## config.mk

```make
export PLATFORM = ihp-sg13g2
export DESIGN_NAME = uart_tx_arbiter
export DESIGN_NICKNAME = d
export VERILOG_FILES = /design/src/rtl/uart_tx_arbiter.sv
export SDC_FILE = /design/constraint.sdc
export NUM_CORES = 1
export LEC_CHECK = 0
export ABC_AREA = 1
export CORE_ASPECT_RATIO = 1.1
export CORE_MARGIN = 20
export CORE_UTILIZATION = 53
export DETAILED_ROUTE_END_ITERATION = 10
export DONT_BUFFER_PORTS = 1
export GPL_TIMING_DRIVEN = 0
export HOLD_SLACK_MARGIN = 0.06
export MAX_ROUTING_LAYER = Metal4
export PLACE_DENSITY = 0.78
export SETUP_SLACK_MARGIN = 0.15
export SYNTH_ARGS = -nofsm -noshare
export SYNTH_HDL_FRONTEND = slang
export SYNTH_SLANG_ARGS = --single-unit
```

## constraint.sdc

```tcl
create_clock -name clk -period 1.5 [get_ports clk]
set_input_delay 0.15 -clock clk [delete_from_list [all_inputs] [get_ports clk]]
set_output_delay 0.15 -clock clk [all_outputs]
set_load 0.1 [all_outputs]
```

## src/rtl/uart_tx_arbiter.sv

```systemverilog
// uart_tx_arbiter: shares one UART transmit port among NREQ byte-stream
// requesters. Each requester has a private FIFO. Arbitration is round-robin
// with line locking: the owner keeps the port until it sends LF (0x0A) or
// leaves its FIFO empty for LOCK_TIMEOUT cycles.
// Build option: define ARB_CRLF_EN to expand every LF into CR LF on the wire.
module uart_tx_arbiter #(
    parameter int unsigned NREQ         = 2,
    parameter int unsigned DEPTH        = 4,
    parameter int unsigned LOCK_TIMEOUT = 255
) (
    input  logic              clk,
    input  logic              rst,
    input  logic [NREQ-1:0]   req_wr,
    input  logic [8*NREQ-1:0] req_data,
    output logic [NREQ-1:0]   req_full,
    input  logic              tx_full,
    output logic              tx,
    output logic [7:0]        tx_data,
    output logic [NREQ-1:0]   grant,
    output logic [NREQ-1:0]   ovf,
    input  logic              ovf_clr
);

    localparam int unsigned AW = $clog2(DEPTH);
    localparam int unsigned PW = AW + 1;
    localparam int unsigned IW = (NREQ > 1) ? $clog2(NREQ) : 1;
    localparam int unsigned CW = 16;
    localparam logic [7:0]  LF_BYTE = 8'h0A;
`ifdef ARB_CRLF_EN
    localparam logic [7:0]  CR_BYTE = 8'h0D;

    typedef enum logic [1:0] {S_IDLE, S_SEND, S_LF} state_t;
`else
    typedef enum logic [0:0] {S_IDLE, S_SEND} state_t;
`endif

    logic [7:0]      mem    [NREQ][DEPTH];
    logic [PW-1:0]   wr_ptr [NREQ];
    logic [PW-1:0]   rd_ptr [NREQ];
    logic [PW-1:0]   wr_nxt [NREQ];
    logic [PW-1:0]   rd_nxt [NREQ];
    logic [NREQ-1:0] empty;
    logic [NREQ-1:0] push;
    logic [NREQ-1:0] pop;
    logic [NREQ-1:0] full_nxt;
    logic [NREQ-1:0] avail;

    state_t          state;
    state_t          state_n;
    logic [IW-1:0]   owner;
    logic [IW-1:0]   owner_n;
    logic [IW-1:0]   rr_ptr;
    logic [IW-1:0]   rr_n;
    logic [IW-1:0]   pick;
    logic            pick_vld;
    logic [CW-1:0]   idle_cnt;
    logic [CW-1:0]   cnt_n;
    logic [CW-1:0]   cnt_inc;
    logic            rel;
    logic            tx_n;
    logic [7:0]      data_n;
    logic [7:0]      head;
    logic [NREQ-1:0] grant_n;

    // Requester index advanced by off with wrap at NREQ.
    function automatic logic [IW-1:0] wrap_inc(input logic [IW-1:0] base, input int unsigned off);
        int unsigned s;
        s = 32'(base) + off;
        if (s >= NREQ) s = s - NREQ;
        return IW'(s);
    endfunction

    // A write is stored only when the registered full flag is clear.
    assign push    = req_wr & ~req_full;
    assign head    = mem[owner][rd_ptr[owner][AW-1:0]];
    assign cnt_inc = idle_cnt + CW'(1);

    // FIFO empty flags from current pointers.
    always_comb begin
        for (int i = 0; i < NREQ; i++) begin
            empty[i] = (wr_ptr[i] == rd_ptr[i]);
        end
    end

    // Next pointers and next-cycle full (MSB differs, index bits equal).
    always_comb begin
        for (int i = 0; i < NREQ; i++) begin
            wr_nxt[i]   = wr_ptr[i] + PW'(push[i]);
            rd_nxt[i]   = rd_ptr[i] + PW'(pop[i]);
            full_nxt[i] = (wr_nxt[i][AW] != rd_nxt[i][AW]) &&
                          (wr_nxt[i][AW-1:0] == rd_nxt[i][AW-1:0]);
        end
    end

    // FIFO storage; written bytes need no reset.
    always_ff @(posedge clk) begin
        for (int i = 0; i < NREQ; i++) begin
            if (push[i]) mem[i][wr_ptr[i][AW-1:0]] <= req_data[8*i +: 8];
        end
    end

    // FIFO pointers and registered full flags.
    always_ff @(posedge clk or negedge rst) begin
        if (!rst) begin
            for (int i = 0; i < NREQ; i++) begin
                wr_ptr[i] <= '0;
                rd_ptr[i] <= '0;
            end
            req_full <= '0;
        end else begin
            for (int i = 0; i < NREQ; i++) begin
                wr_ptr[i] <= wr_nxt[i];
                rd_ptr[i] <= rd_nxt[i];
            end
            req_full <= full_nxt;
        end
    end

    // Sticky overflow; a clear wins over a same-cycle overflow.
    always_ff @(posedge clk or negedge rst) begin
        if (!rst) begin
            ovf <= '0;
        end else if (ovf_clr) begin
            ovf <= '0;
        end else begin
            ovf <= ovf | (req_wr & req_full);
        end
    end

    // Round-robin pick: first requester with data (or a write landing now) from rr_ptr upward.
    always_comb begin
        avail    = ~empty | push;
        pick     = '0;
        pick_vld = 1'b0;
        for (int unsigned k = 0; k < NREQ; k++) begin
            if (!pick_vld && avail[wrap_inc(rr_ptr, k)]) begin
                pick     = wrap_inc(rr_ptr, k);
                pick_vld = 1'b1;
            end
        end
    end

    // Next-state and output logic; grant stays up through the final strobe of a line.
    always_comb begin
        state_n = state;
        owner_n = owner;
        rr_n    = rr_ptr;
        cnt_n   = idle_cnt;
        grant_n = grant;
        tx_n    = 1'b0;
        data_n  = tx_data;
        pop     = '0;
        rel     = 1'b0;
        case (state)
            S_IDLE: begin
                grant_n = '0;
                if (pick_vld) begin
                    state_n = S_SEND;
                    owner_n = pick;
                    grant_n = NREQ'(1) << pick;
                    cnt_n   = '0;
                end
            end
            S_SEND: begin
                if (empty[owner]) begin
                    cnt_n = cnt_inc;
                    if (cnt_inc == CW'(LOCK_TIMEOUT)) rel = 1'b1;
                end else if (!tx_full) begin
                    tx_n  = 1'b1;
                    cnt_n = '0;
`ifdef ARB_CRLF_EN
                    if (head == LF_BYTE) begin
                        data_n  = CR_BYTE;
                        state_n = S_LF;
                    end else begin
                        data_n     = head;
                        pop[owner] = 1'b1;
                    end
`else
                    data_n     = head;
                    pop[owner] = 1'b1;
                    rel        = (head == LF_BYTE);
`endif
                end
            end
`ifdef ARB_CRLF_EN
            S_LF: begin
                if (!tx_full) begin
                    tx_n       = 1'b1;
                    data_n     = LF_BYTE;
                    pop[owner] = 1'b1;
                    rel        = 1'b1;
                end
            end
`endif
            default: state_n = S_IDLE;
        endcase
        if (rel) begin
            state_n = S_IDLE;
            rr_n    = wrap_inc(owner, 1);
            cnt_n   = '0;
            grant_n = tx_n ? grant : '0;
        end
    end

    // State, arbitration and output registers.
    always_ff @(posedge clk or negedge rst) begin
        if (!rst) begin
            state    <= S_IDLE;
            owner    <= '0;
            rr_ptr   <= '0;
            idle_cnt <= '0;
            grant    <= '0;
            tx       <= 1'b0;
            tx_data  <= '0;
        end else begin
            state    <= state_n;
            owner    <= owner_n;
            rr_ptr   <= rr_n;
            idle_cnt <= cnt_n;
            grant    <= grant_n;
            tx       <= tx_n;
            tx_data  <= data_n;
        end
    end

endmodule

```

==> metrics.yaml, run 1 <==
grt:
  antenna_found_initial: 0
  grt_usage: 0.129
  overflow: 0
  grt_max_degree: 47
  grt_pass1_vias: 5051
  grt_pass1_wl_um: 32700
floorplanning:
  start_util: 0.550
  n_tap_cell: 0
  rows: 36
  die_area_um2: 30300
  dieWidth_um: 168
  die-height_um: 181
  core_um2: 17300
  ios: 37
worst_setup_path:
  cpPeakStageDelay_ns: 0.19
  crit_family: "simple AND/OR/NAND/NOR gates"
  critPathCapture: "grant[1]$_DFFE_PN0P_"
  crit_type: "reg -> reg"
  cp.arrival_ns: 2.14
  cp_cell_sequence: "nand2_2, nor2_2, nand3_1, buf_1, buf_1, nor2_1, nand2_1, nand2_1, nand2_2, nor2b_2, nand2_2, nor2_2, nand2_2, nor2_2, nand2_2, nor2b_2, nand2_2, nand3_1, nand2_2, nand2_2, nand2_2"
  reg2reg_depth: 21
  worstSetupStartpoint: "idle_cnt[3]$_DFFE_PN0P_"
  path_buf_inv: 2
  crit_cells: 21
  cp_data_required_time_ns: 1.73
  critPathMaxFanout: 4
  cp-start-kind: "flip-flop"
  worstReg2RegStart: "idle_cnt[3]$_DFFE_PN0P_"
  end_kind: "flip-flop"
  timing.rr.end: "grant[1]$_DFFE_PN0P_"
  path_common_cell: "nand2_2"
  regToRegSetupSlack_ns: -0.41
  crit_slowest_cell: "dfrbpq_2"
outcome:
  violations: "max-fanout violations, negative setup slack"
  status: "finished with violations"
yosys:
  syn_inst: 590
  yosysUniqueCellTypes: 27
  ys_ff_latch: 110
  synthesis.area_um2: 9520
  yosysWarnings: 1
  ys_seq_area_frac: 0.566
  syn_area_per_cell_um2: 16.1
place:
  place_congestion: 0.592
  port_buffers: 0
  dp_hpwl_um: 13700
  placed_area_um2: 10200
drt:
  drc: 0
  routed_wl_um: 22600
  wire_per_inst_um: 26.9
  ant_nets: 0
  vias: 5154
  first_pass_iters: 5
  viasPerCell: 6.14
  drt_iter0_drc: 392
clocking:
  cts.path.max_buffers: 2
  clock_latency_ns: 0.35
  cts_buffers: 17
  ctsHtreeMaxLevel: 4
  cts.sink_count: 110
  cts_tree: "built"
  clkTransAtPathRegs_ns: 0.04
  root_buffer: "buf_4"
pwr:
  p_leak_nw: 392
  ir_drop_uv: 14500
  p_per_area_nw_per_um2: 1010
layout:
  drive_gt1_frac: 0.189
  syn2layout_area_growth_pct: 33.6
  design_area_um2: 12700
  nets: 849
  final_common_cell: "buf_1"
  layout_common_cells: "125 x buf_1, 102 x dfrbpq_1, 86 x nand2_1, 79 x o21ai_1, 64 x tiehi"
  utilization: 0.735
  antenna_cells: 0
sta:
  fmax_mhz: 525
  setup_ws_ns: -0.406
  setup_violations: 33
  rsz0062_at_grt: "yes"
  clock_skew_ns: 0.00839
  slew_violations: 0
  tightest_slew_ns: 0.497
  final_hold_viol_count: 0
  maxSlewHeadroom: 0.802
  drv_fanout: 1
  fin_crit_ns: 1.91
  fin_crit_sh: 1.27
run:
  maxCapViolCount: 0
hold_path:
  hp-class: "in -> reg"
==> cell type report <==
cell class,count,area [um^2]
fillers,698,4580
repair buffers,155,1820
tie cells,64,464
multi-input cells,397,3910
clock buffers,30,486
inverters,57,332
plain buffers,25,303
clock inverters,2,10.9
flip-flops and latches,110,5400
==> layer usage <==
layer	vias to the layer above	track usage	share of wire	routed length (um)
Metal5	-	-	0	0
Metal4	0	0.00341	0.071	1600
Metal3	265	0.135	0.40	8950
Metal2	2422	0.246	0.53	12000
Metal1	2467	-	-	-
==> synthesized netlist by cell type, drive strengths merged <==
cell	n	area share
xor2	10	0.015
nor2b	2	0.0023
a21oi	40	0.038
inv	57	0.033
nor3	13	0.013
and3	1	0.0013
a21o	3	0.0040
and2	2	0.0019
a22oi	7	0.0080
o21ai	79	0.075
nor2	50	0.039
mux2	1	0.0019
nand3b	2	0.0027
nand2b	8	0.0076
buf	25	0.019
dfrbpq	110	0.57
nand2	126	0.10
tiehi	1	0.00076
or2	1	0.00095
xnor2	17	0.026
a221oi	17	0.026
nand3	11	0.010
nand4	7	0.0080
==> worst min-delay path: stages <==
cell and delay, ns:
nor2_2 0.03, inv_2 0.03, nor2_2 0.04, inv_4 0.04
nor2_2 0.05, xnor2_1 0.08
==> repair_timing <==
action,CTS,global route
endpoints found under the setup margin,75,63
hold buffers,21,0
endpoints found under the hold margin,114,0
pin swaps,27,31
gates resized for setup,100,58
setup buffers,80,22
==> sequential cells by signal, indices dropped and copies added, names as in the netlist <==
register	cells
mem	64
idle_cnt	16
tx_data	8
rd_ptr	6
wr_ptr	6
grant	2
ovf	2
req_full	2
owner	1
rr_ptr	1
state	1
tx	1
==> how the worst min path moves through the flow <==
stage	cells after the start	endpoint	slack (ns)	from
after floorplan	1	ovf[0]$_DFF_PN0_	0.21	ovf_clr
after global placement	1	ovf[0]$_DFF_PN0_	0.21	ovf_clr
after detailed placement	1	ovf[0]$_DFF_PN0_	0.22	ovf_clr
after CTS	6	rd_ptr[1]$_DFF_PN0_	0.11	tx_full
after global routing	6	rd_ptr[1]$_DFF_PN0_	0.10	tx_full
final	6	rd_ptr[1]$_DFF_PN0_	0.13	tx_full
==> per-stage QoR <==
step | hold slack [ns] | cells | power (mW) | setup TNS [ns] | setup slack (ns)
after floorplan | 0.206 | 653 | 8.42 | -1.34 | -0.180
after global placement | 0.210 | 653 | 9.11 | -5.99 | -0.505
after detailed placement | 0.216 | 677 | 9.41 | -13.72 | -0.767
after CTS | 0.110 | 810 | 12.2 | -2.86 | -0.237
after global routing | 0.101 | 840 | 13.4 | -11.66 | -0.569
final | 0.127 | 840 | 12.9 | -7.75 | -0.406
==> report_power, final <==
group | total, mW | internal (mW) | switching [mW]
clock | 1.65 | 0.908 | 0.744
combinational | 4.67 | 2.17 | 2.50
sequential | 6.57 | 5.56 | 1.02
==> cells by family after synthesis <==
logic type,share of synthesized area
multiplexers,0.00191
buffers and inverters,0.0516
XOR/XNOR,0.0412
other,0.000762
AO/OA/AOI/OAI,0.151
AND/OR/NAND/NOR,0.187
flip-flops,0.566
Power figures use the tool's default switching activity.
==> inputs of run 2 (changes only) <==
--- a/config.mk
+++ b/config.mk
@@ -6,7 +6,7 @@
 export NUM_CORES = 1
 export LEC_CHECK = 0
 export ABC_AREA = 1
-export CORE_ASPECT_RATIO = 1.1
+export CORE_ASPECT_RATIO = 1.5
 export CORE_MARGIN = 20
 export CORE_UTILIZATION = 53
 export DETAILED_ROUTE_END_ITERATION = 10
==> run 2 against run 1 <==
Effect of this change: the run still ends with max-fanout violations, negative setup slack unresolved; via count rose by 3.1%; maximum frequency is 4.0% lower; cell count is 0.95% lower; register-to-register slack got worse by 0.08 ns; routed wire length grew 2.1%; worst hold slack lost 0.036 ns; clock skew decreased by 0.0027 ns; global-route usage increased by 1.1 points; first-iteration DRC count up 16%; clock power increased by 54%; non-clock buffer count decreased by 6; combinational power decreased by 4%; largest cell class unchanged; highest routed layer unchanged.
==> metrics.yaml, run 2 (synthesis gave the netlist of run 1 again) <==
sta:
  fin_crit_sh: 1.32  # was 1.27
  hold-worst-slack_ns: 0.0908  # was 0.127 ns
  fmax_mhz: 504  # was 525 MHz
  maxSlewHeadroom: 0.800  # was 0.802
  drv_fanout: 1  # unchanged
  final_hold_viol_count: 0  # unchanged
  fin_crit_ns: 1.99  # was 1.91 ns
  clock_skew_ns: 0.00564  # was 0.00839 ns
  slew_violations: 0  # unchanged
  rsz0062_at_grt: "yes"  # unchanged
  setup_violations: 28  # was 33
  setup_ws_ns: -0.486  # was -0.406 ns
  tightest_slew_ns: 0.501  # was 0.497 ns
layout:
  nets: 843  # was 849
  antenna_cells: 0  # unchanged
  syn2layout_area_growth_pct: 34.3  # was 33.6%
  layout_common_cells: "117 x buf_1, 102 x dfrbpq_1, 89 x nand2_1, 79 x o21ai_1, 64 x tiehi"  # was 125 x buf_1, 102 x dfrbpq_1, 86 x nand2_1, 79 x o21ai_1, 64 x tiehi
  final_common_cell: "buf_1"  # unchanged
  multi_input_area_um2: 3850  # was 3910 um^2
  drive_gt1_frac: 0.178  # was 0.189
  largest_register_ffs: 64  # unchanged
  fillers: 656  # was 698
  seq_area_um2: 5400  # unchanged
  utilization: 0.739  # was 0.735
pwr:
  switchingPower_mw: 4.34  # was 4.26 mW
  p_leak_nw: 396  # was 392 nW
  p_seq_frac: 0.483  # was 0.510
  p_sw_frac: 0.319  # was 0.330
  p_comb_frac: 0.331  # was 0.362
  p_per_area_nw_per_um2: 1060  # was 1010 nW/um^2
  finalPower_mw: 13.6  # was 12.9 mW
  intPower_mw: 9.26  # was 8.64 mW
  p_clk_frac: 0.186  # was 0.128
  ir_drop_uv: 16900  # was 14500 uV
worst_setup_path:
  crit_slowest_cell: "nand4_1"  # was dfrbpq_2
  cp-start-kind: "flip-flop"  # unchanged
  path_common_cell: "nand2_2"  # unchanged
  critPathMaxFanout: 4  # unchanged
  end_kind: "flip-flop"  # unchanged
  crit_type: "reg -> reg"  # unchanged
  cp_data_required_time_ns: 1.68  # was 1.73 ns
  cpPeakStageDelay_ns: 0.22  # was 0.19 ns
  cp.arrival_ns: 2.17  # was 2.14 ns
  reg2reg_depth: 17  # was 21
  cp_cell_sequence: "nand2_2, nor2_2, nand3_1, nor3_2, nand4_1, buf_1, buf_1, xnor2_1, nand2_1, nor2_2, nand2_2, nor2b_2, nand2_2, nand3_1, nand2_2, nand2_2, nand2_2"  # was nand2_2, nor2_2, nand3_1, buf_1, buf_1, nor2_1, nand2_1, nand2_1, nand2_2, nor2b_2, nand2_2, nor2_2, nand2_2, nor2_2, nand2_2, nor2b_2, nand2_2, nand3_1, nand2_2, nand2_2, nand2_2
hold_path:
  hp-class: "in -> reg"  # unchanged
  hold_path_depth: 3  # was 6
drt:
  viasPerCell: 6.38  # was 6.14
  drt_iter0_drc: 453  # was 392
  first_pass_iters: 5  # unchanged
  wire_per_inst_um: 27.7  # was 26.9 um
  drc: 0  # unchanged
  routed_wl_um: 23100  # was 22600 um
  vias: 5312  # was 5154
  ant_nets: 0  # unchanged
  wl_metal2_um: 11800  # was 12000 um
  wl_metal4_um: 2820  # was 1600 um
  routed-wl-metal3_um: 8420  # was 8950 um
floorplanning:
  dieWidth_um: 149  # was 168 um
  rows: 42  # was 36
  die_area_um2: 30500  # was 30300 um^2
  ios: 37  # unchanged
  die-height_um: 204  # was 181 um
  start_util: 0.551  # was 0.550
  n_tap_cell: 0  # unchanged
  core_um2: 17300  # about the same
outcome:
  status: "finished with violations"  # unchanged
  violations: "max-fanout violations, negative setup slack"  # unchanged
clocking:
  clock_latency_ns: 0.30  # was 0.35 ns
  cts_tree: "built"  # unchanged
  ctsHtreeMaxLevel: 4  # unchanged
  cts.sink_count: 110  # unchanged
  clkTransAtPathRegs_ns: 0.03  # was 0.04 ns
  cts_buffers: 17  # unchanged
  root_buffer: "buf_8"  # was buf_4
  cts.path.max_buffers: 2  # unchanged
grt:
  grt_usage: 0.139  # was 0.129
  grt_max_degree: 47  # unchanged
  grt_pass1_wl_um: 34300  # was 32700 um
  grt_pass1_vias: 5066  # was 5051
  antenna_found_initial: 0  # unchanged
  overflow: 0  # unchanged
place:
  place_congestion: 0.597  # was 0.592
  dp_hpwl_um: 14200  # was 13700 um
  port_buffers: 0  # unchanged
  post-place-ws_ns: -0.812  # was -0.767 ns
run:
  maxCapViolCount: 0  # unchanged
-- run 2: metal layers --
layer / GRT usage / vias to the layer above / share of wire
Metal1: - / 2461 / -
Metal2: 0.274 / 2448 / 0.51
Metal3: 0.127 / 403 / 0.37
Metal4: 0.0202 / 0 / 0.12
Metal5: - / - / 0
-- run 2: through the flow --
| stage | std cells | instance area [um^2] | setup TNS [ns] |
|---|---|---|---|
| after detailed placement | 677 | 10200 | -15.40 |
| after global placement | 653 | 10000 | -6.88 |
| after CTS | 803 | 12400 | -3.77 |
| after global routing | 832 | 12800 | -10.95 |
| final | 832 | 12800 | -7.96 |
| after floorplan | 653 | 10000 | -1.34 |
-- run 2: what timing repair did --
item,CTS,global route
setup buffers,76,21
hold buffers,20,0
resized for setup,106,35
pin swaps,44,29
setup endpoints to repair,79,77
gates cloned,0,0
endpoints found under the hold margin,112,0
-- run 2: final cells by class --
class / instances / share of cell area
Buffer: 25 / 0.0203
Clock buffer: 28 / 0.0648
Clock inverter: 2 / 0.000851
Inverter: 57 / 0.0265
Multi-Input combinational cell: 397 / 0.301
Sequential cell: 110 / 0.423
Tie cell: 64 / 0.0363
Timing Repair Buffer: 149 / 0.127
-- run 2: path summary, 6_finish.rpt --
| kind | startpoint | end | slack [ns] |
|---|---|---|---|
| worst min-delay path | req_wr[0] | wr_ptr[3]$_DFF_PN0_ | 0.09 |
| min in group asynchronous | rst | req_full[0]$_DFF_PN0_ | 0.63 |
| worst max register to register | idle_cnt[3]$_DFFE_PN0P_ | grant[0]$_DFFE_PN0P_ | -0.49 |
| worst min register to register | mem[0][13]$_DFFE_PP_ | mem[0][13]$_DFFE_PP_ | 0.29 |
| worst max-delay path | idle_cnt[3]$_DFFE_PN0P_ | grant[0]$_DFFE_PN0P_ | -0.49 |
| max in group asynchronous | rst | tx_data[5]$_DFFE_PN0P_ | 0.64 |
-- run 2: power groups by stage --
| stage | clock, mW | combinational (mW) | sequential, mW |
|---|---|---|---|
| after detailed placement | 0 | 2.85 | 6.57 |
| final | 2.54 | 4.50 | 6.57 |
| after global routing | 2.66 | 4.87 | 6.65 |
| after global placement | 0 | 2.60 | 6.54 |
| after floorplan | 0 | 1.99 | 6.43 |
| after CTS | 2.54 | 3.86 | 6.56 |
-- run 2: critical path: cells and delay by family (launching register included) --
family,cells,cell delay (ns)
buffers and inverters,2,0.21
xor gates and xnor gates,1,0.11
and+or+nand+nor,14,1.35
DFF,1,0.19
==> inputs of run 3 (changes only) <==
--- a/config.mk
+++ b/config.mk
@@ -8,13 +8,13 @@
 export ABC_AREA = 1
 export CORE_ASPECT_RATIO = 1.5
 export CORE_MARGIN = 20
-export CORE_UTILIZATION = 53
+export CORE_UTILIZATION = 55
 export DETAILED_ROUTE_END_ITERATION = 10
 export DONT_BUFFER_PORTS = 1
 export GPL_TIMING_DRIVEN = 0
 export HOLD_SLACK_MARGIN = 0.06
 export MAX_ROUTING_LAYER = Metal4
-export PLACE_DENSITY = 0.78
+export PLACE_DENSITY = 0.81
 export SETUP_SLACK_MARGIN = 0.15
 export SYNTH_ARGS = -nofsm -noshare
 export SYNTH_HDL_FRONTEND = slang
==> run 3 against run 2 <==
Effect of this change: sequential power increased by 1%; register-to-register slack got worse by 0.07 ns; non-clock buffer count increased by 33; worst hold slack improved by 0.099 ns; global-route usage increased by 1.5 points; the flow still finishes with violations (max-fanout violations, negative setup slack); final area increased by 4.3%; sequential share of layout area decreased by 1.7 points; first-iteration DRC count increased by 36%; power increased by 7.0%.
==> metrics.yaml, run 3 (synthesis gave the netlist of run 1 again) <==
outcome:
  status: "finished with violations"  # unchanged
  violations: "max-fanout violations, negative setup slack"  # unchanged
worst_setup_path:
  crit_slowest_cell: "dfrbpq_2"  # was nand4_1
  critPathCapture: "rr_ptr$_DFFE_PN0P_"  # was grant[0]$_DFFE_PN0P_
  worstSetupStartpoint: "idle_cnt[0]$_DFFE_PN0P_"  # was idle_cnt[3]$_DFFE_PN0P_
  crit_type: "reg -> reg"  # unchanged
  timing.rr.end: "rr_ptr$_DFFE_PN0P_"  # was grant[0]$_DFFE_PN0P_
  critPathMaxFanout: 4  # unchanged
  cp.arrival_ns: 2.22  # was 2.17 ns
  reg2reg_depth: 18  # was 17
  end_kind: "flip-flop"  # unchanged
  regToRegSetupSlack_ns: -0.56  # was -0.49 ns
  cp-start-kind: "flip-flop"  # unchanged
  cp_data_required_time_ns: 1.66  # was 1.68 ns
  cp_cell_sequence: "nand2_2, nor2_2, nand3_1, nor3_2, buf_2, nand3_1, nand2_1, nand2_1, nor2_1, nand2_1, nor2_1, nand2_1, nor2b_2, nand2_2, buf_2, nand2_2, nand2_2, o21ai_1"  # was nand2_2, nor2_2, nand3_1, nor3_2, nand4_1, buf_1, buf_1, xnor2_1, nand2_1, nor2_2, nand2_2, nor2b_2, nand2_2, nand3_1, nand2_2, nand2_2, nand2_2
  worstReg2RegStart: "idle_cnt[0]$_DFFE_PN0P_"  # was idle_cnt[3]$_DFFE_PN0P_
  cpPeakStageDelay_ns: 0.20  # was 0.22 ns
floorplanning:
  n_tap_cell: 0  # unchanged
  die_area_um2: 29700  # was 30500 um^2
  die-height_um: 201  # was 204 um
  rows: 41  # was 42
  start_util: 0.574  # was 0.551
  ios: 37  # unchanged
  dieWidth_um: 147  # was 149 um
  core_um2: 16600  # was 17300 um^2
drt:
  vias: 5925  # was 5312
  drt_iter0_drc: 617  # was 453
  wl_metal4_um: 4850  # was 2820 um
  viasPerCell: 6.83  # was 6.38
  wl_metal2_um: 13400  # was 11800 um
  routed_wl_um: 28100  # was 23100 um
  routed-wl-metal3_um: 9850  # was 8420 um
  wire_per_inst_um: 32.4  # was 27.7 um
  first_pass_iters: 5  # unchanged
  drc: 0  # unchanged
  ant_nets: 0  # unchanged
pwr:
  switchingPower_mw: 4.89  # was 4.34 mW
  p_sw_frac: 0.336  # was 0.319
  p_per_area_nw_per_um2: 1090  # was 1060 nW/um^2
  p_seq_frac: 0.457  # was 0.483
  ir_drop_uv: 13600  # was 16900 uV
  p_clk_frac: 0.178  # was 0.186
  p_leak_nw: 345  # was 396 nW
  finalPower_mw: 14.6  # was 13.6 mW
  intPower_mw: 9.67  # was 9.26 mW
  p_comb_frac: 0.365  # was 0.331
sta:
  setup_violations: 37  # was 28
  hold-worst-slack_ns: 0.190  # was 0.0908 ns
  slew_violations: 0  # unchanged
  tightest_slew_ns: 0.496  # was 0.501 ns
  fin_crit_ns: 2.06  # was 1.99 ns
  fin_tns_setup_ns: -12.49  # was -7.96 ns
  setup_ws_ns: -0.560  # was -0.486 ns
  fmax_mhz: 485  # was 504 MHz
  fin_crit_sh: 1.37  # was 1.32
  final_hold_viol_count: 0  # unchanged
  drv_fanout: 1  # unchanged
  maxSlewHeadroom: 0.802  # was 0.800
  rsz0062_at_grt: "yes"  # unchanged
  clock_skew_ns: 0.00574  # was 0.00564 ns
layout:
  antenna_cells: 0  # unchanged
  final_common_cell: "buf_1"  # unchanged
  utilization: 0.804  # was 0.739
  fillers: 502  # was 656
  drive_gt1_frac: 0.198  # was 0.178
  layout_common_cells: "137 x buf_1, 101 x dfrbpq_1, 87 x nand2_1, 79 x o21ai_1, 64 x tiehi"  # was 117 x buf_1, 102 x dfrbpq_1, 89 x nand2_1, 79 x o21ai_1, 64 x tiehi
  stdcell_count: 867  # was 832
  largest_register_ffs: 64  # unchanged
  syn2layout_area_growth_pct: 40.0  # was 34.3%
  nets: 876  # was 843
clocking:
  ctsHtreeMaxLevel: 4  # unchanged
  cts.path.max_buffers: 2  # unchanged
  cts.sink_count: 110  # unchanged
  root_buffer: "buf_8"  # unchanged
  cts_tree: "built"  # unchanged
  clkTransAtPathRegs_ns: 0.03  # about the same
  clock_latency_ns: 0.30  # about the same
  cts_buffers: 17  # unchanged
hold_path:
  hp-class: "in -> reg"  # unchanged
grt:
  grt_usage: 0.154  # was 0.139
  overflow: 0  # unchanged
  antenna_found_initial: 0  # unchanged
  grt_pass1_wl_um: 35800  # was 34300 um
  grt_max_degree: 47  # unchanged
  grt_pass1_vias: 5119  # was 5066
run:
  maxCapViolCount: 0  # unchanged
place:
  port_buffers: 0  # unchanged
  place_inst: 677  # unchanged
  place_congestion: 0.607  # was 0.597
  dp_hpwl_um: 13800  # was 14200 um
-- run 3: cell count changes in the layout (fill, tap and decap cells not counted), sizes merged --
cell	before	now
buf	182	216
dlygate4sd3	20	21
-- run 3: timing repair --
action | 4_1_cts | 5_1_grt
pin swaps | 40 | 35
endpoints found under the hold margin | 111 | 0
resized for setup | 112 | 62
setup endpoints to repair | 73 | 85
cloned | 0 | 0
hold buffers | 21 | 0
setup buffers | 91 | 38
-- run 3: per-stage QoR --
| step | worst slack [ns] | area, um^2 |
|---|---|---|
| floorplan | -0.180 | 10000 |
| CTS | -0.258 | 12700 |
| global route | -0.660 | 13300 |
| finish | -0.560 | 13300 |
| detailed placement | -0.824 | 10200 |
| global placement | -0.541 | 10000 |
-- run 3: worst min path at each step --
stage / cells past startpoint / slack, ns / endpoint / from
after floorplan: 1 / 0.21 / ovf[0]$_DFF_PN0_ / ovf_clr
after detailed placement: 1 / 0.21 / ovf[0]$_DFF_PN0_ / ovf_clr
after global routing: 4 / 0.18 / wr_ptr[0]$_DFF_PN0_ / req_wr[1]
after global placement: 1 / 0.21 / ovf[0]$_DFF_PN0_ / ovf_clr
after CTS: 3 / 0.06 / wr_ptr[3]$_DFF_PN0_ / req_wr[0]
final: 4 / 0.19 / wr_ptr[3]$_DFF_PN0_ / req_wr[0]
-- run 3: layout make-up --
cell class	instances	area, um^2	area share
inverters	57	357	0.0268
multi-input cells	397	3900	0.292
repair buffers	182	2030	0.152
flip-flops and latches	110	5410	0.405
tie cells	64	464	0.0348
plain buffers	25	332	0.0249
clock buffers	30	844	0.0633
clock inverters	2	10.9	0.000816
-- run 3: power by group through the flow --
stage,Sequential [mW],Combinational (mW),Clock (mW)
final,6.65,5.32,2.59
after CTS,6.56,4.11,2.55
after detailed placement,6.57,2.82,0
after global routing,6.71,5.62,2.69
after global placement,6.54,2.58,0
after floorplan,6.43,1.99,0
-- run 3: per-layer routing --
| layer | GRT usage | up-vias | part of all wire |
|---|---|---|---|
| Metal5 | - | - | 0 |
| Metal4 | 0.0224 | 0 | 0.17 |
| Metal3 | 0.138 | 579 | 0.35 |
| Metal2 | 0.308 | 2810 | 0.48 |
| Metal1 | - | 2536 | - |
-- run 3: critical path: cells and delay by family, from the launching register on --
kind	cells	cell delay, ns
buffers and inverters	2	0.23
DFF	1	0.20
AOI/OAI and AO/OA	1	0.11
and+or+nand+nor	15	1.39
